Note: the PDK is modified. The flow below ran on ASAP7 with modified .lib files, in which the cells' delays, pin capacitances and power were randomly rescaled. The results are therefore not those of the original ASAP7. The other PDK files (.lef, .gds, wire RC) are unchanged.

**config.mk**
```make
export PLATFORM = asap7
export DESIGN_NAME = multicycle_ctrl
export DESIGN_NICKNAME = d
export VERILOG_FILES = /design/src/rtl/multicycle_ctrl.sv
export SDC_FILE = /design/constraint.sdc
export NUM_CORES = 1
export LEC_CHECK = 0
export ABC_AREA = 1
export BUFFER_PORTS_ARGS = -buffer_cell BUFx2_ASAP7_75t_R
export CORE_MARGIN = 2
export CORE_UTILIZATION = 47
export CORNER = TC
export CTS_CLUSTER_DIAMETER = 50
export DETAILED_ROUTE_END_ITERATION = 10
export GPL_TIMING_DRIVEN = 0
export PLACE_DENSITY_LB_ADDON = 0.05
export SLEW_MARGIN = 15
export SYNTH_ARGS = -nofsm -noshare
export SYNTH_HDL_FRONTEND = slang
export SYNTH_SLANG_ARGS = --single-unit
export TC_NLDM_LIB_FILES = /design/modified/asap7sc7p5t_AO_RVT_TT_nldm_211120.lib /design/modified/asap7sc7p5t_INVBUF_RVT_TT_nldm_220122.lib /design/modified/asap7sc7p5t_OA_RVT_TT_nldm_211120.lib /design/modified/asap7sc7p5t_SIMPLE_RVT_TT_nldm_211120.lib /design/modified/asap7sc7p5t_SEQ_RVT_TT_nldm_220123.lib
```
**constraint.sdc**
```tcl
# times in ps, capacitances in fF
create_clock -name clk -period 920 [get_ports clk]
set_input_delay 138 -clock clk [delete_from_list [all_inputs] [get_ports clk]]
set_output_delay 138 -clock clk [all_outputs]
set_load 0.5 [all_outputs]
```
**src/rtl/multicycle_ctrl.sv**
```systemverilog
// rtl/multicycle_ctrl.sv - control FSM for a shared-resource multicycle MIPS datapath
//
// Purpose: sequences FETCH/DECODE/execute states over one ALU, one register
// file and one unified memory port; stalls on mem_ready, counts retired
// instructions and traps (sticky) on illegal op/funct encodings.
//
// Ports:
//   clk, reset (async active-low)
//   op, funct          opcode / function fields from the instruction register
//   zero               ALU zero flag (branch decision)
//   mem_ready          memory access completes this cycle
//   mem_req, memwrite, iord, irwrite, pcen, pcsrc,
//   alusrca, alusrcb, alucontrol, regdst, memtoreg, regwrite
//                      datapath selects and enables
//   retired            one-cycle pulse when an instruction completes
//   instr_count        retired-instruction counter (wraps)
//   halted             sticky illegal-instruction trap
//   state              current state encoding
module multicycle_ctrl #(
   parameter int COUNT_WIDTH = 32
) (
   input  logic                   clk,
   input  logic                   reset,
   input  logic [5:0]             op,
   input  logic [5:0]             funct,
   input  logic                   zero,
   input  logic                   mem_ready,
   output logic                   mem_req,
   output logic                   memwrite,
   output logic                   iord,
   output logic                   irwrite,
   output logic                   pcen,
   output logic [1:0]             pcsrc,
   output logic                   alusrca,
   output logic [1:0]             alusrcb,
   output logic [3:0]             alucontrol,
   output logic                   regdst,
   output logic                   memtoreg,
   output logic                   regwrite,
   output logic                   retired,
   output logic [COUNT_WIDTH-1:0] instr_count,
   output logic                   halted,
   output logic [3:0]             state
);

   localparam logic [3:0] S_FETCH  = 4'd0;
   localparam logic [3:0] S_DECODE = 4'd1;
   localparam logic [3:0] S_MEMADR = 4'd2;
   localparam logic [3:0] S_MEMRD  = 4'd3;
   localparam logic [3:0] S_MEMWB  = 4'd4;
   localparam logic [3:0] S_MEMWR  = 4'd5;
   localparam logic [3:0] S_EXEC   = 4'd6;
   localparam logic [3:0] S_ALUWB  = 4'd7;
   localparam logic [3:0] S_BRANCH = 4'd8;
   localparam logic [3:0] S_ADDIEX = 4'd9;
   localparam logic [3:0] S_ADDIWB = 4'd10;
   localparam logic [3:0] S_JUMP   = 4'd11;
   localparam logic [3:0] S_TRAP   = 4'd15;

   localparam logic [5:0] OP_RTYPE = 6'b000000;
   localparam logic [5:0] OP_LW    = 6'b100011;
   localparam logic [5:0] OP_SW    = 6'b101011;
   localparam logic [5:0] OP_BEQ   = 6'b000100;
   localparam logic [5:0] OP_ADDI  = 6'b001000;
   localparam logic [5:0] OP_J     = 6'b000010;

   localparam logic [3:0] ALU_ADD = 4'b0010;
   localparam logic [3:0] ALU_SUB = 4'b0110;
   localparam logic [3:0] ALU_AND = 4'b0000;
   localparam logic [3:0] ALU_OR  = 4'b0001;
   localparam logic [3:0] ALU_SLT = 4'b0111;
   localparam logic [3:0] ALU_SLL = 4'b1000;
   localparam logic [3:0] ALU_SRL = 4'b1001;

   logic [3:0]             state_q, state_d;
   logic [COUNT_WIDTH-1:0] count_q, count_d;
   logic [3:0]             funct_alu;
   logic                   funct_legal;

   // R-type funct decode, shared by EXEC's ALU control and its legality check
   always_comb begin
      funct_alu   = ALU_ADD;
      funct_legal = 1'b1;
      case (funct)
         6'b100000: funct_alu = ALU_ADD;
         6'b100010: funct_alu = ALU_SUB;
         6'b100100: funct_alu = ALU_AND;
         6'b100101: funct_alu = ALU_OR;
         6'b101010: funct_alu = ALU_SLT;
         6'b000000: funct_alu = ALU_SLL;
         6'b000010: funct_alu = ALU_SRL;
         default:   funct_legal = 1'b0;
      endcase
   end

   // State register
   always_ff @(posedge clk or negedge reset) begin
      if (!reset) begin
         state_q <= S_FETCH;
      end else begin
         state_q <= state_d;
      end
   end

   // Next-state logic; op/funct stay valid in the IR after FETCH, so later
   // states (MEMADR, EXEC) can re-decode them directly.
   always_comb begin
      state_d = S_TRAP;
      case (state_q)
         S_FETCH:  state_d = mem_ready ? S_DECODE : S_FETCH;
         S_DECODE: begin
            case (op)
               OP_LW, OP_SW: state_d = S_MEMADR;
               OP_RTYPE:     state_d = S_EXEC;
               OP_BEQ:       state_d = S_BRANCH;
               OP_ADDI:      state_d = S_ADDIEX;
               OP_J:         state_d = S_JUMP;
               default:      state_d = S_TRAP;
            endcase
         end
         S_MEMADR: state_d = (op == OP_LW) ? S_MEMRD : S_MEMWR;
         S_MEMRD:  state_d = mem_ready ? S_MEMWB : S_MEMRD;
         S_MEMWB:  state_d = S_FETCH;
         S_MEMWR:  state_d = mem_ready ? S_FETCH : S_MEMWR;
         S_EXEC:   state_d = funct_legal ? S_ALUWB : S_TRAP;
         S_ALUWB:  state_d = S_FETCH;
         S_BRANCH: state_d = S_FETCH;
         S_ADDIEX: state_d = S_ADDIWB;
         S_ADDIWB: state_d = S_FETCH;
         S_JUMP:   state_d = S_FETCH;
         default:  state_d = S_TRAP;
      endcase
   end

   // Output logic. Enables are forced low while reset is held so that an
   // abandoned access (e.g. FETCH with mem_ready=1) updates nothing.
   always_comb begin
      mem_req    = 1'b0;
      memwrite   = 1'b0;
      iord       = 1'b0;
      irwrite    = 1'b0;
      pcen       = 1'b0;
      pcsrc      = 2'b00;
      alusrca    = 1'b0;
      alusrcb    = 2'b00;
      alucontrol = ALU_AND;
      regdst     = 1'b0;
      memtoreg   = 1'b0;
      regwrite   = 1'b0;
      retired    = 1'b0;
      case (state_q)
         S_FETCH: begin
            mem_req    = 1'b1;
            alusrcb    = 2'b01;
            alucontrol = ALU_ADD;
            irwrite    = mem_ready;
            pcen       = mem_ready;
         end
         S_DECODE: begin
            alusrcb    = 2'b11;
            alucontrol = ALU_ADD;
         end
         S_MEMADR: begin
            alusrca    = 1'b1;
            alusrcb    = 2'b10;
            alucontrol = ALU_ADD;
         end
         S_MEMRD: begin
            mem_req = 1'b1;
            iord    = 1'b1;
         end
         S_MEMWB: begin
            memtoreg = 1'b1;
            regwrite = 1'b1;
            retired  = 1'b1;
         end
         S_MEMWR: begin
            mem_req  = 1'b1;
            memwrite = 1'b1;
            iord     = 1'b1;
            retired  = mem_ready;
         end
         S_EXEC: begin
            alusrca    = 1'b1;
            alucontrol = funct_alu;
         end
         S_ALUWB: begin
            regdst   = 1'b1;
            regwrite = 1'b1;
            retired  = 1'b1;
         end
         S_BRANCH: begin
            alusrca    = 1'b1;
            alucontrol = ALU_SUB;
            pcsrc      = 2'b01;
            pcen       = zero;
            retired    = 1'b1;
         end
         S_ADDIEX: begin
            alusrca    = 1'b1;
            alusrcb    = 2'b10;
            alucontrol = ALU_ADD;
         end
         S_ADDIWB: begin
            regwrite = 1'b1;
            retired  = 1'b1;
         end
         S_JUMP: begin
            pcsrc   = 2'b10;
            pcen    = 1'b1;
            retired = 1'b1;
         end
         default: begin
         end
      endcase
      if (!reset) begin
         mem_req  = 1'b0;
         memwrite = 1'b0;
         irwrite  = 1'b0;
         pcen     = 1'b0;
         regwrite = 1'b0;
         retired  = 1'b0;
      end
   end

   // Retired-instruction counter, wraps modulo 2^COUNT_WIDTH
   always_comb begin
      count_d = count_q;
      if (retired) begin
         count_d = count_q + {{(COUNT_WIDTH-1){1'b0}}, 1'b1};
      end
   end

   always_ff @(posedge clk or negedge reset) begin
      if (!reset) begin
         count_q <= '0;
      end else begin
         count_q <= count_d;
      end
   end

   assign instr_count = count_q;
   assign halted      = (state_q == S_TRAP);
   assign state       = state_q;

endmodule
```
**asap7_excerpts/config.mk**
```make
# Excerpt of asap7/config.mk
# A value set with ?= is a default, which the design's own settings replace.
export DONT_USE_CELLS          = *x1p*_ASAP7* *xp*_ASAP7*
export DONT_USE_CELLS          += SDF* ICG*
export MIN_ROUTING_LAYER       ?= M2
export MIN_CLK_ROUTING_LAYER   ?= M4
export MAX_ROUTING_LAYER       ?= M7
```
**asap7_excerpts/tech.lef**
```lef
# Excerpt of asap7/lef/asap7_tech_1x_201209.lef
LAYER M2
  TYPE ROUTING ;
  DIRECTION HORIZONTAL ;
  WIDTH 0.018 ;
  PITCH 0.045 0.036 ;
END M2
LAYER M3
  TYPE ROUTING ;
  DIRECTION VERTICAL ;
  PITCH 0.036 ;
  WIDTH 0.018 ;
END M3
LAYER M4
  TYPE ROUTING ;
  DIRECTION HORIZONTAL ;
  PITCH 0.048 ;
  WIDTH 0.024 ;
END M4
LAYER M5
  TYPE ROUTING ;
  DIRECTION VERTICAL ;
  PITCH 0.048 ;
  WIDTH 0.024 ;
END M5
LAYER M6
  TYPE ROUTING ;
  DIRECTION HORIZONTAL ;
  PITCH 0.064 ;
  WIDTH 0.032 ;
END M6
LAYER M7
  TYPE ROUTING ;
  DIRECTION VERTICAL ;
  PITCH 0.064 ;
  WIDTH 0.032 ;
  TYPE ROUTING ;
  DIRECTION VERTICAL ;
END M7
# Excerpt of asap7/lef/asap7sc7p5t_28_R_1x_220121a.lef
SITE asap7sc7p5t
  CLASS CORE ;
  SIZE 0.054 BY 0.270 ;
END asap7sc7p5t
```
**asap7_excerpts/setRC.tcl**
```tcl
# Excerpt of asap7/setRC.tcl
# Resistance in kohm and capacitance in fF, per um of wire. Final timing uses extracted values instead.
set_layer_rc -layer M2 -resistance 4.62311E-02 -capacitance 1.84542E-01
set_layer_rc -layer M3 -resistance 3.63251E-02 -capacitance 1.53955E-01
set_layer_rc -layer M4 -resistance 2.03083E-02 -capacitance 1.89434E-01
set_layer_rc -layer M5 -resistance 1.93005E-02 -capacitance 1.71593E-01
set_layer_rc -layer M6 -resistance 1.18619E-02 -capacitance 1.76146E-01
set_layer_rc -layer M7 -resistance 1.25311E-02 -capacitance 1.47030E-01
set_wire_rc -signal -resistance 3.23151E-02 -capacitance 1.73323E-01
set_wire_rc -clock -resistance 5.13971E-02 -capacitance 1.44549E-01
```
**asap7_excerpts/modified/cells.lib**
```liberty
/* modified .lib: these are not the original PDK's values */
/* Excerpt of the modified library that the flow read. Cells: for some kinds of gate, the type with
   the most total area after synthesis of the first run. It also covers part of the worst setup path
   after layout of the first run. Delay tables are given for some arcs of that path, cut to the rows
   and columns near its slews and loads. The other tables are samples, cut to their first index
   points. All files have the units and conditions of the first. Everything else is left out. */
/* /design/modified/asap7sc7p5t_AO_RVT_TT_nldm_211120.lib (modified) */
library (asap7sc7p5t_AO_RVT_TT_nldm_211120) {
  delay_model : table_lookup;
  capacitive_load_unit (1,ff);
  leakage_power_unit : "1pW";
  time_unit : "1ps";
  voltage_unit : "1V";
  nom_voltage : 0.7;
  lu_table_template (delay_template_7x7_x1) {
    variable_1 : input_net_transition;
    variable_2 : total_output_net_capacitance;
  }
  cell (AO21x1_ASAP7_75t_R) {
    area : 0.08748;
    leakage_power () {
      value : 207.479;
    }
    pin (Y) {
      direction : output;
      function : "(A1 * A2) + (B)";
      timing () {
        related_pin : "A1";
        timing_sense : positive_unate;
        timing_type : combinational;
        cell_rise (delay_template_7x7_x1) {
          index_1 ("5, 10");
          index_2 ("0.72, 1.44, 2.88");
          values ( \
            "23.5599, 28.1841, 36.5868", \
            "25.1254, 29.7473, 38.1423" \
          );
        }
      }
    }
    pin (A1) {
      direction : input;
      capacitance : 0.67835;
    }
    pin (A2) {
      direction : input;
      capacitance : 0.695424;
    }
    pin (B) {
      direction : input;
      capacitance : 0.696299;
    }
  }
}
/* /design/modified/asap7sc7p5t_INVBUF_RVT_TT_nldm_220122.lib (modified) */
library (asap7sc7p5t_INVBUF_RVT_TT_nldm_211120) {
  lu_table_template (delay_template_7x7_x1) {
    variable_1 : input_net_transition;
    variable_2 : total_output_net_capacitance;
  }
  cell (BUFx12f_ASAP7_75t_R) {
    area : 0.26244;
    leakage_power () {
      value : 1653.46;
    }
    pin (Y) {
      direction : output;
      function : "A";
    }
    pin (A) {
      direction : input;
      capacitance : 2.29602;
    }
  }
  cell (BUFx2_ASAP7_75t_R) {
    area : 0.0729;
    pin (Y) {
      direction : output;
      function : "A";
      timing () {
        related_pin : "A";
        timing_sense : positive_unate;
        timing_type : combinational;
        cell_fall (delay_template_7x7_x1) {
          index_1 ("10, 20");
          index_2 ("1.44, 2.88, 5.76");
          values ( \
            "27.2083, 31.3533, 38.4589", \
            "32.1763, 36.2058, 43.2209" \
          );
        }
      }
    }
    pin (A) {
      direction : input;
      capacitance : 0.523593;
    }
  }
  cell (INVx1_ASAP7_75t_R) {
    area : 0.04374;
    leakage_power () {
      value : 91.0627;
    }
    pin (Y) {
      direction : output;
      function : "!A";
      timing () {
        related_pin : "A";
        timing_sense : negative_unate;
        timing_type : combinational;
        cell_fall (delay_template_7x7_x1) {
          index_1 ("40, 80, 160");
          index_2 ("0.72, 1.44, 2.88");
          values ( \
            "20.0362, 26.9121, 37.1206", \
            "26.2098, 35.814, 50.1269", \
            "34.0029, 47.1707, 66.9919" \
          );
        }
      }
    }
    pin (A) {
      direction : input;
      capacitance : 0.843102;
    }
  }
}
/* /design/modified/asap7sc7p5t_OA_RVT_TT_nldm_211120.lib (modified) */
library (asap7sc7p5t_OA_RVT_TT_nldm_211120) {
  lu_table_template (delay_template_7x7_x1) {
    variable_1 : input_net_transition;
    variable_2 : total_output_net_capacitance;
  }
  cell (OAI21x1_ASAP7_75t_R) {
    area : 0.11664;
    leakage_power () {
      value : 264.761;
    }
    pin (Y) {
      direction : output;
      function : "(!A1 * !A2) + (!B)";
      timing () {
        related_pin : "A1";
        timing_sense : negative_unate;
        timing_type : combinational;
        cell_rise (delay_template_7x7_x1) {
          index_1 ("5, 10");
          index_2 ("0.72, 1.44");
          values ( \
            "11.5714, 14.7632", \
            "13.2704, 16.4942" \
          );
        }
      }
    }
    pin (A1) {
      direction : input;
      capacitance : 1.35713;
    }
    pin (A2) {
      direction : input;
      capacitance : 1.16205;
    }
    pin (B) {
      direction : input;
      capacitance : 1.52584;
    }
  }
}
/* /design/modified/asap7sc7p5t_SIMPLE_RVT_TT_nldm_211120.lib (modified) */
library (asap7sc7p5t_SIMPLE_RVT_TT_nldm_211120) {
  lu_table_template (delay_template_7x7_x1) {
    variable_1 : input_net_transition;
    variable_2 : total_output_net_capacitance;
  }
  power_lut_template (power_template_7x7_x1) {
    variable_1 : input_transition_time;
    variable_2 : total_output_net_capacitance;
  }
  cell (AND3x1_ASAP7_75t_R) {
    area : 0.08748;
    leakage_power () {
      value : 210.588;
    }
    pin (Y) {
      direction : output;
      function : "(A * B * C)";
      internal_power () {
        related_pin : "C";
        rise_power (power_template_7x7_x1) {
          index_1 ("5, 10");
          index_2 ("0.72, 1.44");
          values ( \
            "0.0519209, 0.0541858", \
            "0.0502135, 0.0523746" \
          );
        }
      }
    }
    pin (A) {
      direction : input;
      capacitance : 0.766682;
    }
    pin (B) {
      direction : input;
      capacitance : 0.71892;
    }
    pin (C) {
      direction : input;
      capacitance : 0.717977;
    }
  }
  cell (AND4x1_ASAP7_75t_R) {
    area : 0.10206;
    pin (Y) {
      direction : output;
      function : "(A * B * C * D)";
      timing () {
        related_pin : "D";
        timing_sense : positive_unate;
        timing_type : combinational;
        cell_rise (delay_template_7x7_x1) {
          index_1 ("20, 40");
          index_2 ("0.72, 1.44");
          values ( \
            "28.2088, 31.8636", \
            "30.4975, 34.2006" \
          );
        }
      }
    }
    pin (A) {
      direction : input;
      capacitance : 0.773006;
    }
    pin (B) {
      direction : input;
      capacitance : 0.718277;
    }
    pin (C) {
      direction : input;
      capacitance : 0.714095;
    }
    pin (D) {
      direction : input;
      capacitance : 0.738113;
    }
  }
  cell (NAND2x1_ASAP7_75t_R) {
    area : 0.08748;
    leakage_power () {
      value : 127.73;
    }
    pin (Y) {
      direction : output;
      function : "(!A) + (!B)";
      timing () {
        related_pin : "A";
        timing_sense : negative_unate;
        timing_type : combinational;
        cell_rise (delay_template_7x7_x1) {
          index_1 ("40, 80, 160");
          index_2 ("1.44, 2.88");
          values ( \
            "24.5607, 31.1808", \
            "33.8021, 42.6335", \
            "46.7082, 58.7518" \
          );
        }
      }
    }
    pin (A) {
      direction : input;
      capacitance : 1.30704;
    }
    pin (B) {
      direction : input;
      capacitance : 1.30724;
    }
  }
  cell (NOR2x1_ASAP7_75t_R) {
    area : 0.08748;
    leakage_power () {
      value : 164.946;
    }
    pin (Y) {
      direction : output;
      function : "(!A * !B)";
      internal_power () {
        related_pin : "B";
        rise_power (power_template_7x7_x1) {
          index_1 ("5, 10");
          index_2 ("0.72, 1.44");
          values ( \
            "0.180184, 0.183715", \
            "0.174472, 0.179905" \
          );
        }
      }
    }
    pin (A) {
      direction : input;
      capacitance : 1.12152;
    }
    pin (B) {
      direction : input;
      capacitance : 1.13924;
    }
  }
  cell (NOR2x2_ASAP7_75t_R) {
    area : 0.1458;
    pin (Y) {
      direction : output;
      function : "(!A * !B)";
      timing () {
        related_pin : "B";
        timing_sense : negative_unate;
        timing_type : combinational;
        cell_fall (delay_template_7x7_x1) {
          index_1 ("10, 20");
          index_2 ("5.76, 11.52, 23.04");
          values ( \
            "14.5204, 22.8635, 39.4034", \
            "17.6146, 25.9055, 42.4208" \
          );
        }
      }
    }
    pin (A) {
      direction : input;
      capacitance : 2.16248;
    }
    pin (B) {
      direction : input;
      capacitance : 2.29693;
    }
  }
  cell (OR3x1_ASAP7_75t_R) {
    area : 0.08748;
    leakage_power () {
      value : 164.973;
    }
    pin (Y) {
      direction : output;
      function : "(A) + (B) + (C)";
      timing () {
        related_pin : "A";
        timing_sense : positive_unate;
        timing_type : combinational;
        cell_rise (delay_template_7x7_x1) {
          index_1 ("5, 10");
          index_2 ("0.72, 1.44");
          values ( \
            "21.4206, 26.3476", \
            "24.1184, 29.0362" \
          );
        }
      }
    }
    pin (A) {
      direction : input;
      capacitance : 0.579679;
    }
    pin (B) {
      direction : input;
      capacitance : 0.542001;
    }
    pin (C) {
      direction : input;
      capacitance : 0.542281;
    }
  }
  cell (TIEHIx1_ASAP7_75t_R) {
    area : 0.04374;
    leakage_power () {
      value : 2.36745;
    }
    pin (H) {
      direction : output;
      function : "1";
    }
  }
  cell (XOR2x2_ASAP7_75t_R) {
    area : 0.16038;
    leakage_power () {
      value : 459.446;
    }
    pin (Y) {
      direction : output;
      function : "(A * !B) + (!A * B)";
      timing () {
        related_pin : "A";
        timing_sense : positive_unate;
        timing_type : combinational;
        when : "!B";
        cell_rise (delay_template_7x7_x1) {
          index_1 ("5, 10, 20");
          index_2 ("1.44, 2.88");
          values ( \
            "30.0125, 35.1025", \
            "31.5842, 36.6707", \
            "34.4984, 39.5612" \
          );
        }
      }
    }
    pin (A) {
      direction : input;
      capacitance : 0.994504;
    }
    pin (B) {
      direction : input;
      capacitance : 1.04979;
    }
  }
}
/* /design/modified/asap7sc7p5t_SEQ_RVT_TT_nldm_220123.lib (modified) */
library (asap7sc7p5t_SEQ_RVT_TT_nldm_220123) {
  lu_table_template (delay_template_7x7) {
    variable_1 : input_net_transition;
    variable_2 : total_output_net_capacitance;
  }
  power_lut_template (passive_power_template_7x1) {
    variable_1 : input_transition_time;
  }
  cell (DFFASRHQNx1_ASAP7_75t_R) {
    area : 0.37908;
    leakage_power () {
      value : 683.875;
    }
    pin (QN) {
      direction : output;
      function : "IQN";
      timing () {
        related_pin : "CLK";
        timing_sense : non_unate;
        timing_type : rising_edge;
        cell_fall (delay_template_7x7) {
          index_1 ("40, 80");
          index_2 ("0.72, 1.44");
          values ( \
            "60.5215, 66.1266", \
            "68.3924, 74.0161" \
          );
        }
      }
    }
    pin (CLK) {
      direction : input;
      capacitance : 0.495302;
      internal_power () {
        when : "(!D * !RESETN * !SETN * !QN)";
        rise_power (passive_power_template_7x1) {
          index_1 ("5, 10, 20");
          values ( \
            "0.213611, 0.211286, 0.207382" \
          );
        }
      }
    }
    pin (D) {
      direction : input;
      capacitance : 0.600997;
    }
    pin (RESETN) {
      direction : input;
      capacitance : 0.791575;
    }
    pin (SETN) {
      direction : input;
      capacitance : 1.15501;
    }
    ff (IQN,IQNN) {
      clear : "!SETN";
      clocked_on : "CLK";
      next_state : "!D";
      preset : "!RESETN";
    }
  }
}
```
(results with the modified .lib)
## Yosys cells after proc, flatten, opt, wreduce, memory -nomap -nowiden

Index checks and enable logic that the tools add are counted.

| storage, ports and cells | value |
|---|---|
| register bits after elaboration | 36 |
| bits of input ports | 16 |
| output and inout port bits | 55 |
| word-level logic and storage cells | 66 |

| operators by class | value |
|---|---|
| add/sub/neg operators | 1 |
| equality and inequality tests | 23 |
| mux-type cells | 28 |
| reductions and logical operators | 12 |

Operators with widths:

| operator | count |
|---|---|
| 6-bit equality test, second input constant | 7 |
| 32-bit by 1-bit adder with 32-bit output, second input constant | 1 |
| 4-bit one-hot mux with 8 select lines | 1 |
| 4-bit one-hot mux with 6 select lines | 1 |
| 4-bit equality test, second input constant | 5 |
| 4-bit one-hot mux with 5 select lines | 1 |
| 4-bit by 3-bit equality test with 1-bit output, second input constant | 4 |
| 1-bit two-way mux | 16 |
| 6-bit by 2-bit equality test with 1-bit output, second input constant | 2 |
| 6-bit logical NOT | 2 |
| 4-bit one-hot mux with 3 select lines | 1 |
| 3-bit two-way mux | 3 |
| 4-bit by 2-bit equality test with 1-bit output, second input constant | 2 |
| 4-bit OR reduction | 2 |
| 7-bit OR reduction | 1 |
| 6-bit by 3-bit equality test with 1-bit output, second input constant | 1 |
| 6-bit by 4-bit equality test with 1-bit output, second input constant | 1 |
| 2-bit one-hot mux with 3 select lines | 1 |
| 2-bit OR reduction | 3 |
| 3-bit OR reduction | 2 |
| 5-bit OR reduction | 1 |
| 4-bit by 1-bit equality test with 1-bit output, second input constant | 1 |
| 4-bit logical NOT | 1 |
| 4-bit two-way mux | 1 |
| 3 further kinds | 3 |

## Longest topological paths before layout

Gate-level depths: netlist of the first run.

| logic depth | value |
|---|---|
| word-level depth | 5 |
| depth in mapped cells | 11 |
| gate-level depth less buffers | 10 |

## Worst setup path after synthesis of the first run

OpenSTA, ideal clock, no wires.

| timing | value |
|---|---|
| path type | reg-to-output |
| from | register state_q[3], in the netlist state[3] |
| to | output alucontrol[1] |
| data arrival time | 273.1 ps |
| slack | 508.9 ps |
| cell stages (with the launch flop) | 9 |
| cells stage by stage | DFFASRHQNx1 BUFx6f INVx4 NOR2x2 NAND3x1 INVx1 NAND2x1 AND4x1 NAND2x1 |

| between the ends | value |
|---|---|
| longest elaborated chain between the ends | 3 |
| elaborated cells on any way between the ends | 8 |
| classes of those cells | eq/ne (5); mux (1); reduce/logical (2) |

RTL lines:

| element | line | source |
|---|---|---|
| start: declaration | 75 | `logic [3:0] state_q, state_d;` |
| start signal: assignment | 101 | `state_q <= state_d;` |
| 4-bit equality test (tied with other cells) | 151 | `case (state_q)` |
| 4-bit OR reduction (no source line) | -- |  |
| 4-bit one-hot mux with 3 select lines (*) | 151 |  |
| end: declaration | 36 | `output logic [3:0] alucontrol,` |

Mark *: on every way between the ends. The rest lies on a longest branch, timed or not.

## Worst setup path after layout of the first run

Same ends and word-level chain as after synthesis.

## The excerpt's cells in the synthesized netlist of the first run

Instances and area:

| cell type | count | area (um^2) |
|---|---|---|
| DFFASRHQNx1 | 36 | 13.647 |
| NOR2x1 | 49 | 4.287 |
| AND3x1 | 37 | 3.237 |
| NAND2x1 | 31 | 2.712 |
| INVx1 | 56 | 2.449 |
| XOR2x2 | 11 | 1.764 |
| OAI21x1 | 10 | 1.166 |
| AND4x1 | 9 | 0.919 |
| AO21x1 | 7 | 0.612 |
| BUFx12f | 2 | 0.525 |
| NOR2x2 | 2 | 0.292 |
| BUFx2 | 2 | 0.146 |
| OR3x1 | 1 | 0.087 |
| TIEHIx1 | 1 | 0.044 |
| other types (14) | 71 | 8.179 |
| all cells | 325 | 40.066 |

## Slew, load and delay along the final worst setup path of the first run

With extracted wires. A load is pins plus wire; the timer also models wire resistance, so a delay can differ from the table's value at that load.

| launch | value |
|---|---|
| path type | reg-to-output |
| launch clock arrival | 72.9 ps |

Arcs:

| cell type | pins | transitions | wire delay to the input (ps) | slew at the input (ps) | load capacitance (fF) | arc delay (ps) | arrival at the output (ps) |
|---|---|---|---|---|---|---|---|
| DFFASRHQNx1 | CLK -> QN | rise -> fall | 0.0 | 44.5 | 1.25 | 65.5 | 138.4 |
| BUFx6f | A -> Y | fall -> fall | 0.1 | 24.8 | 9.54 | 36.7 | 175.1 |
| INVx4 | A -> Y | fall -> rise | 1.0 | 22.7 | 2.97 | 17.7 | 193.8 |
| NOR2x2 | B -> Y | rise -> fall | 0.2 | 19.4 | 7.30 | 19.5 | 213.6 |
| NAND3x1 | A -> Y | fall -> rise | 0.3 | 29.4 | 6.70 | 41.2 | 255.0 |
| INVx1 | A -> Y | rise -> fall | 0.8 | 70.7 | 2.75 | 45.8 | 301.6 |
| NAND2x1 | A -> Y | fall -> rise | 0.1 | 52.6 | 2.35 | 32.0 | 333.7 |
| AND4x1 | D -> Y | rise -> rise | 0.3 | 35.2 | 1.44 | 33.6 | 367.5 |
| NAND2x1 | B -> Y | rise -> fall | 0.1 | 19.0 | 0.59 | 9.2 | 376.9 |
| BUFx2 | A -> Y | fall -> fall | 0.0 | 10.0 | 0.67 | 25.0 | 401.9 |

| end of the path | value |
|---|---|
| data arrival time | 402.0 ps |
| data required time | 782.0 ps |
| slack | 380.0 ps |

(results with the modified .lib)
==> results.md, run 1 <==
- R2R depth: 10
- DR WL/cell: approximately 1.6 um
- Sequential-to-total area share from yosys stat: 0.3406
- Status: finished, final reports clean
- Leading area contributor after synthesis: DFFASRHQNx1
- Max Cap Viol: 0
- Clock slew at reported path FFs: between 40 and 50 ps
- Die Ht: 13.23 um
- Post-route setup TNS: 0 ps
- R2R setup slack: around 560 ps
- Crit end category: output port
- IO Pins: 71
- Vias per Instance: 5.752
- Register bit count reported by yosys: 36
- Fin. Hold Viols: 0
- Postcts setup bufs: 0
- Routed Antenna Nets: 0
- Net Sw Power: 20.39 uW
- Overflow after GRT: 0
- Share of layout cells above drive strength 1: 0.3189
- Clk root buf: BUFx2
- Int Pwr: 29.54 uW
- Starting density of the core: 0.4898
- Commonest non-fill, non-tap cells in the layout: BUFx2 (78), INVx1 (56), NOR2x1 (49), AND3x1 (37)
- RSZ-0062 raised after global routing: false
- Core area: ~82 sq um
- Max Root-Sink Buffers: 2
- Worst Path Class, Setup: flip-flop to output port
- Crit path launch: state[3]$_DFF_PN0_
- Area grow syn2layout: 23.91%
- Static Leak: about 0.091 uW
- Die Span X: 13.23 um
- VDD IR max: ~0.00047 V
- Syn avg cell area: 0.1233 sq um
- GPL Wtd Cong: 0.5431
- Slew Limit Fails: 0
- Max FO, Critical Path: 7
- R2r startpoint: state[3]$_DFF_PN0_
- HP Class: input pin to async pin
- Combinational Power Share: 0.125
- Period minus WS final: ~540 ps
- Via count: 2905
- Storage cell area: 13.65 sq um
- CTS tree: built
- Clock network power share: 0.419
- Synth top area share: 0.3406
- Power per cell area: around 1000 nW/um^2
- Commonest non-fill, non-tap cell in the layout: BUFx2
- Synth unique cells: 28
- Vias in the first global route: 2835
- # port buffers: 70
- Tot GR Track Use: 0.05498
- First-iteration detailed-routing DRC count: 49
- DRT Pass-1 Iters: 4
- Htree depth: 2
- Switch share: 0.4076
- Slew of the pin with the lowest slew margin: 85.07 ps
- Hold_buf cts: 0
- Num CTS Buffers: 5
- Clk Latency, worst-skew pair: 74 ps
- WP data required: just under 800 ps
- Setup ws final: 380.0 ps
- Worst r2r dst: instr_count[23]$_DFFE_PN0P_
- Max-slew headroom: 0.7342
- Residual DRC: 0
- Final wirelength: 797 um
- DP Area: 48.62 sq um
- Pre-CTS setup slack: 278.2 ps
- First-pass GRT wire length: roughly 1300 um
- Std cell rows: 33
- Setup crit start kind: flip-flop
- Largest net degree at the start of global routing: 42
- Syn Inst Count: 325
- Max Clk Rate: 1852 MHz
- Post-DP HPWL: approximately 660 um
- Clk sink count: 36
- Finished Cell Area: 49.64 sq um
- Synth Cell Area: roughly 40 sq um
- CTS resizes: 0
- Clock skew: 6.035 ps
- NumNets Final: 455
- Ys Warns: 1
- Die Footprint: 175.1 sq um
- Multi-input logic area: 22.29 sq um
- Data arrival, critical path: 402 ps
- Fill cells: between 500 and 600
- Final setup vio count: 0
- Ant. Diodes: 0
- Synth area leaders: DFFASRHQNx1 (34%), NOR2x1 (11%), AND3x1 (8.1%)
- Period utilization: 0.5869
- Seq pwr share: 0.456
layer usage:
layer  GRT usage  wire length [um]  vias up
M7             0                 0        -
M6             0                 0        0
M5       0.01801                36        0
M4       0.02249                67       52
M3        0.1103               381      140
M2        0.1172               312     1533
M1             -                 -     1180
per-stage QoR:
| stage | hold WS [ps] | utilization | instances | power, uW |
|---|---|---|---|---|
| after floorplan | 68.52 | - | 360 | 26.80 |
| after global placement | 71.04 | 0.5945 | 496 | 29.38 |
| after detailed placement | 72.69 | 0.5945 | 496 | 29.45 |
| after CTS | 71.42 | 0.6005 | 503 | 49.95 |
| after global routing | 55.43 | 0.6070 | 505 | 52.43 |
| final | 60.51 | 0.6070 | 505 | 50.02 |
final cells by class:
cell class / instances / share of cell area
Multi-Input combinational cell: 218 / 0.4490
Sequential cell: 36 / 0.2749
Timing Repair Buffer: 72 / 0.1134
Inverter: 62 / 0.05815
Tap cell: 66 / 0.03877
Tie cell: 36 / 0.03172
Buffer: 8 / 0.02408
Clock buffer: 6 / 0.008811
Clock inverter: 1 / 0.001175
registers in the layout, summed over array words and instances (netlist names):
signal       flops
instr_count     32
state            4
kinds of logic after synthesis:
logic type,share of synthesized area
and+or+nand+nor,0.3930
buffers and inverters,0.1019
DFF,0.3406
AOI/OAI and AO/OA,0.07569
xor gates and xnor gates,0.08770
other,0.001092
power by group through the flow:
stage,Combinational [uW],Clock [uW],Sequential [uW]
floorplan,3.05,0,23.8
detailed placement,5.69,0,23.8
finish,6.26,21.0,22.8
global route,6.68,23.0,22.8
global placement,5.61,0,23.8
CTS,5.69,21.4,22.8
critical path: stages, from the launching register on:
cell         delay [ps]
DFFASRHQNx1          66
BUFx6f               37
INVx4                18
NOR2x2               19
NAND3x1              41
INVx1                46
NAND2x1              32
AND4x1               34
NAND2x1               9
BUFx2                25
cell usage after synthesis:
| library cell | n |
|---|---|
| AND3x1 | 37 |
| DFFASRHQNx1 | 36 |
| AND5x1 | 2 |
| INVx1 | 56 |
| OAI22x1 | 1 |
| BUFx6f | 3 |
| AO21x1 | 7 |
| OAI21x1 | 10 |
| BUFx3 | 1 |
| INVx4 | 1 |
| AND2x2 | 29 |
| AO22x1 | 1 |
| BUFx2 | 2 |
| INVx3 | 4 |
| XOR2x1 | 10 |
| NAND3x1 | 6 |
| XOR2x2 | 11 |
| NOR2x2 | 2 |
| OA21x2 | 5 |
| NAND2x1 | 31 |
| INVx2 | 1 |
| OR3x1 | 1 |
| AND4x1 | 9 |
| NOR3x1 | 3 |
| BUFx12f | 2 |
| AOI21x1 | 4 |
| TIEHIx1 | 1 |
| NOR2x1 | 49 |
worst max path at each step:
| stage | endpoint | slack [ps] |
|---|---|---|
| after floorplan | alucontrol[1] | 509 |
| after global placement | retired | 276 |
| after detailed placement | retired | 278 |
| after CTS | retired | 279 |
| after global routing | alucontrol[1] | 359 |
| final | alucontrol[1] | 380 |
No activity file was read; power rests on OpenSTA's default activity.
==> inputs of run 2 (changes only) <==
==> constraint.sdc (replaced) <==
# times in ps, capacitances in fF
create_clock -name clk -period 441 [get_ports clk]
set_input_delay 66.15 -clock clk [delete_from_list [all_inputs] [get_ports clk]]
set_output_delay 66.15 -clock clk [all_outputs]
set_load 0.5 [all_outputs]
(results with the modified .lib)
==> run 2 against run 1 <==
Net effect: register-to-register slack lost 510 ps; core utilization grew 2.4 points; routed wire length grew 3.6%; flip-flop and latch count is the same; worst setup slack lost 370 ps; critical path depth is the same; worst hold slack lost 48 ps; non-clock buffer count grew 18; via count grew 3.2%; critical path type unchanged; critical endpoint unchanged; largest power group unchanged.
==> results.md, run 2 (synthesized netlist as in run 1, its figures left out) <==
- Slew Limit Fails: 0
- Largest net degree at the start of global routing: 42
- DRT Pass-1 Iters: 4
- Starting density of the core: 0.4898
- Clk root buf: BUFx2
- Via count: 2998
- GR peak layer: M2
- Tot GR Track Use: 0.05552
- Commonest non-fill, non-tap cells in the layout: BUFx2 (79), INVx1 (51), NOR2x1 (48)
- Vias in the first global route: 2840
- Max Root-Sink Buffers: 2
- # port buffers: 70
- Std cell rows: 33
- Final wirelength: 826 um
- Period utilization: 0.9680
- M4 Use GR: 0.02249
- HP Class: input pin to async pin
- Max FO, Critical Path: 7
- Worst Hold Margin: roughly 12 ps
- DR WL/cell: 1.579 um
- M2 Use GR: 0.1182
- Number of flip-flops in the largest register: 32
- Area grow syn2layout: 28.78%
- GPL Wtd Cong: 0.5431
- Residual DRC: 0
- Period minus WS final: 426.9 ps
- Post-DP HPWL: between 600 and 700 um
- Clk sink count: 36
- Overflow after GRT: 0
- Die Ht: approximately 13 um
- IO Pins: 71
- Status: finished, final reports clean
- Fill cells: a little over 500
- Static Leak: 0.09929 uW
- Data arrival, critical path: 361 ps
- Fin. Hold Viols: 0
- Clk Latency, worst-skew pair: 74 ps
- Core area: between 80 and 90 sq um
- Setup crit start kind: flip-flop
- Max Clk Rate: 2343 MHz
- WP data required: roughly 370 ps
- M3 Resource Use GR: 0.1118
- First-iteration detailed-routing DRC count: 57
- Num CTS Buffers: 5
- CTS tree: built
- Vias per Instance: around 5.7
- Max Cap Viol: 0
- Die Span X: 13.23 um
- Final core occ: 0.6308
- Clock skew: between 6 and 7 ps
- Share of layout cells above drive strength 1: 0.3654
- Clock slew at reported path FFs: 46 ps
- Worst Path Class, Setup: flip-flop to output port
- Htree depth: 2
- First-pass GRT wire length: ~1300 um
- Die Footprint: 175.1 sq um
- Slew of the pin with the lowest slew margin: 77.63 ps
- Ant. Diodes: 0
- Commonest non-fill, non-tap cell in the layout: BUFx2
- Crit end category: output port
- Final setup vio count: 0
- NumNets Final: 473
- Power per cell area: slightly above 2000 nW/um^2
- Routed Antenna Nets: 0
- VDD IR max: 0.0009781 V
- Max-slew headroom: 0.7574
run 2: cell count changes in the layout (fill, tap and decap cells not counted):
cell	delta
AND3x2	+1
BUFx4f	+1
NAND2x2	+1
NAND2x1	-1
AND3x1	-1
NOR2x1	-1
NAND3x1	-1
BUFx2	+1
NAND3x2	+1
INVx2	+4
NOR2x2	+1
INVx4	+1
BUFx3	+16
INVx1	-5
run 2: worst max-delay path, stage by stage, from the launching register on:
cell	delay, ps
DFFASRHQNx1	66
BUFx6f	36
INVx4	18
NOR2x2	22
NAND3x2	32
INVx3	21
NAND2x1	23
AND4x1	33
NAND2x1	9
BUFx2	25
run 2: per-stage QoR:
step / setup TNS [ps] / instance area [sq um] / std cells / power, uW / setup slack [ps]
after floorplan: 0 / 41.60 / 360 / 55.84 / 101.7
after global placement: -1054 / 48.62 / 496 / 61.20 / -59.15
after detailed placement: -975.0 / 48.62 / 496 / 61.35 / -57.06
after CTS: 0 / 49.57 / 506 / 104.2 / 1.922
after global routing: -2.426 / 51.60 / 523 / 109.5 / -2.426
final: 0 / 51.60 / 523 / 104.2 / 14.11
run 2: final timing paths:
| check | start | slack, ps | cells past startpoint | endpoint |
|---|---|---|---|---|
| max in group asynchronous | reset | 315 | 4 | instr_count[16]$_DFFE_PN0P_ |
| setup / recovery | state[3]$_DFF_PN0_ | 14 | 9 | alucontrol[1] |
| hold / removal | reset | 12 | 2 | instr_count[28]$_DFFE_PN0P_ |
| setup reg to reg | state[3]$_DFF_PN0_ | 53 | 11 | instr_count[24]$_DFFE_PN0P_ |
| hold reg to reg | instr_count[1]$_DFFE_PN0P_ | 71 | 1 | instr_count[1]$_DFFE_PN0P_ |
| min in group clk | funct[4] | 48 | 4 | state[3]$_DFF_PN0_ |
run 2: final cells by class:
class,count,area [sq um],area share
tie,36,1.575,0.03052
clock buffer,6,0.4374,0.008477
timing repair buffer,90,7.188,0.1393
buffer,8,1.225,0.02374
inverter,62,2.989,0.05793
sequential,36,13.65,0.2645
tap,66,1.925,0.03730
multi-input combinational,218,22.56,0.4371
clock inverter,1,0.05832,0.001130
run 2: power by group:
part	switching [uW]	internal, uW
combinational	9.82	3.25
sequential	0	47.5
clock	32.6	10.9
total	42.4	61.7
run 2: metal layers:
metal  wire length (um)  vias to the layer above
M1                    -                     1216
M7                    0                        -
M4                   77                       52
M5                   35                        0
M6                    0                        0
M3                  397                      159
M2                  316                     1571
run 2: repair_timing:
item                                    CTS  global route
hold endpoints to repair                  0             1
pin swaps                                 0             2
endpoints found under the setup margin    4             3
gates resized for setup                   5             7
setup buffers                             3            14
hold buffers                              0             1
==> inputs of run 3 (changes only) <==
--- a/config.mk
+++ b/config.mk
@@ -7,8 +7,9 @@
 export LEC_CHECK = 0
 export ABC_AREA = 1
 export BUFFER_PORTS_ARGS = -buffer_cell BUFx2_ASAP7_75t_R
+export CAP_MARGIN = 20
 export CORE_MARGIN = 2
-export CORE_UTILIZATION = 47
+export CORE_UTILIZATION = 45
 export CORNER = TC
 export CTS_CLUSTER_DIAMETER = 50
 export DETAILED_ROUTE_END_ITERATION = 10
(results with the modified .lib)
==> run 3 against run 2 <==
Net effect: first-iteration DRC count down 47%; worst hold slack gained 4.0 ps; register-to-register slack got worse by 3 ps; total power rose by 14%; global-route usage is essentially flat; clock power up 36%; routed wire length increased by 1.3%; combinational power fell by 9.8%; worst setup slack better by 0.15 ps; final cell count shrank 0.57%; maximum frequency about the same; flip-flop and latch count is the same.
==> results.md, run 3 (synthesized netlist as in run 1, its figures left out) <==
- NumNets Final: 467
- Area grow syn2layout: 27.47%
- DR WL/cell: around 1.6 um
- Core area: approximately 86 sq um
- Max Cap Viol: 0
- WP data required: 375 ps
- VDD IR max: 0.001177 V
- Clock skew: 7.836 ps
- Power per cell area: 2320 nW/um^2
- Htree depth: 2
- # port buffers: 70
- Static Leak: 0.09726 uW
- Routed Antenna Nets: 0
- R2R depth: 11
- Fin. Hold Viols: 0
- Setup ws final: 14.26 ps
- Starting density of the core: 0.4672
- Num CTS Buffers: 5
- Std cell rows: 34
- Tot GR Track Use: 0.05580
- DRT Pass-1 Iters: 2
- Max Clk Rate: approximately 2300 MHz
- Worst Path Class, Setup: flip-flop to output port
- Fill cells: 515
- Period utilization: 0.9677
- Die Footprint: 180.5 sq um
- Ant. Diodes: 0
- Commonest non-fill, non-tap cells in the layout: BUFx2 (76), INVx1 (52), NOR2x1 (49), AND3x1 (37)
- Via count: 2993
- IO Pins: 71
- Largest delay contributor family on the critical path: simple AND/OR/NAND/NOR gates
- Crit end category: output port
- Die Ht: around 13 um
- CP cell instances: BUFx6f, INVx4, NOR2x2, NAND3x2, INVx3, NAND2x1, AND4x1, NAND2x1, BUFx2
- Data arrival, critical path: 361 ps
- DP Area: 48.68 sq um
- Slew of the pin with the lowest slew margin: 183.3 ps
- Residual DRC: 0
- Setup crit start kind: flip-flop
- Hold_buf cts: 0
- Slowest cell on crit path: DFFASRHQNx1
- Final setup vio count: 0
- Most frequent CP cell: NAND2x1
- Largest net degree at the start of global routing: 42
- Overflow after GRT: 0
- Die Span X: 13.44 um
- Max FO, Critical Path: 6
- Period minus WS final: 426.7 ps
- Clk sink count: 36
- Finished Cell Area: 51.07 sq um
- Commonest non-fill, non-tap cell in the layout: BUFx2
- Status: finished, final reports clean
- Vias per Instance: 5.756
- Number of flip-flops in the largest register: 32
- Final wirelength: 837 um
- HP Class: input pin to async pin
- Clk Latency, worst-skew pair: 77 ps
- Post-DP HPWL: 673.2 um
- Buffers & Inverters on Critical Path: 4
- Max-slew headroom: 0.4273
- First-iteration detailed-routing DRC count: 30
- Slew Limit Fails: 0
- Vias in the first global route: 2756
- Number of cells on the critical path: 9
- GPL Wtd Cong: 0.5391
- First-pass GRT wire length: 1328 um
- Pre-CTS setup slack: -62.86 ps
- CTS tree: built
- Share of layout cells above drive strength 1: 0.3518
- Max stage delay on crit path: around 66 ps
- Clock slew at reported path FFs: 55 ps
- Max Root-Sink Buffers: 2
- Clk root buf: BUFx2
==> run 3: cell types whose count changed in the layout (fill, tap and decap cells not counted), sizes merged <==
| cell | before | now |
|---|---|---|
| INV | 63 | 64 |
| BUF | 104 | 98 |
==> run 3: final timing paths <==
kind / start / end / slack (ps)
min in group clk: funct[4] / state[3]$_DFF_PN0_ / 43
min: reset / instr_count[9]$_DFFE_PN0P_ / 16
max in group asynchronous: reset / instr_count[19]$_DFFE_PN0P_ / 378
max: state[3]$_DFF_PN0_ / alucontrol[1] / 14
max reg2reg: state[3]$_DFF_PN0_ / instr_count[23]$_DFFE_PN0P_ / 50
min reg2reg: instr_count[1]$_DFFE_PN0P_ / instr_count[1]$_DFFE_PN0P_ / 70
==> run 3: power by group <==
| group | switching [uW] | internal, uW |
|---|---|---|
| logic | 9.56 | 2.31 |
| registers | 0 | 47.6 |
| clock network | 37.3 | 21.7 |
| total | 46.8 | 71.6 |
==> run 3: worst reg2reg max path: stages, from the launching register on <==
cell,delay (ps)
DFFASRHQNx1,65
BUFx6f,34
INVx4,17
NOR2x2,22
OAI21x1,27
NAND2x1,18
NOR2x1,20
NOR2x2,19
BUFx3,50
BUFx12f,40
AND3x1,30
XOR2x1,30
==> run 3: stage by stage <==
stage	setup TNS (ps)	hold WS (ps)	total power, uW	std cells	util
after floorplan	0	45.83	55.84	360	-
after global placement	-1079	71.14	61.20	498	0.5677
after detailed placement	-1197	72.03	61.36	498	0.5677
after CTS	0	21.06	119.7	509	0.5826
after global routing	-0.7185	17.05	123.5	520	0.5955
final	0	16.03	118.5	520	0.5955
==> run 3: layout make-up <==
cell class                      instances  area (sq um)  share of cell area
Tap cell                               68         1.983             0.03882
Clock inverter                          2        0.1312            0.002569
Inverter                               62         2.974             0.05824
Buffer                                  8         1.254             0.02455
Sequential cell                        36         13.65              0.2672
Multi-Input combinational cell        218         22.48              0.4402
Tie cell                               36         1.575             0.03083
Timing Repair Buffer                   84         6.342              0.1242
Clock buffer                            6        0.6853             0.01342
==> run 3: timing repair <==
action / 4_1_cts / 5_1_grt
setup endpoints to repair: 6 / 3
cloned: 0 / 0
pin swaps: 0 / 2
setup buffers: 3 / 11
resized for setup: 6 / 5
==> run 3: metal layers <==
layer,wire [um],share of wire,global-route usage
M4,64,0.076,0.02458
M3,430,0.51,0.1159
M7,0,0,0
M2,311,0.37,0.1163
M5,30,0.036,0.01394
M6,0,0,0
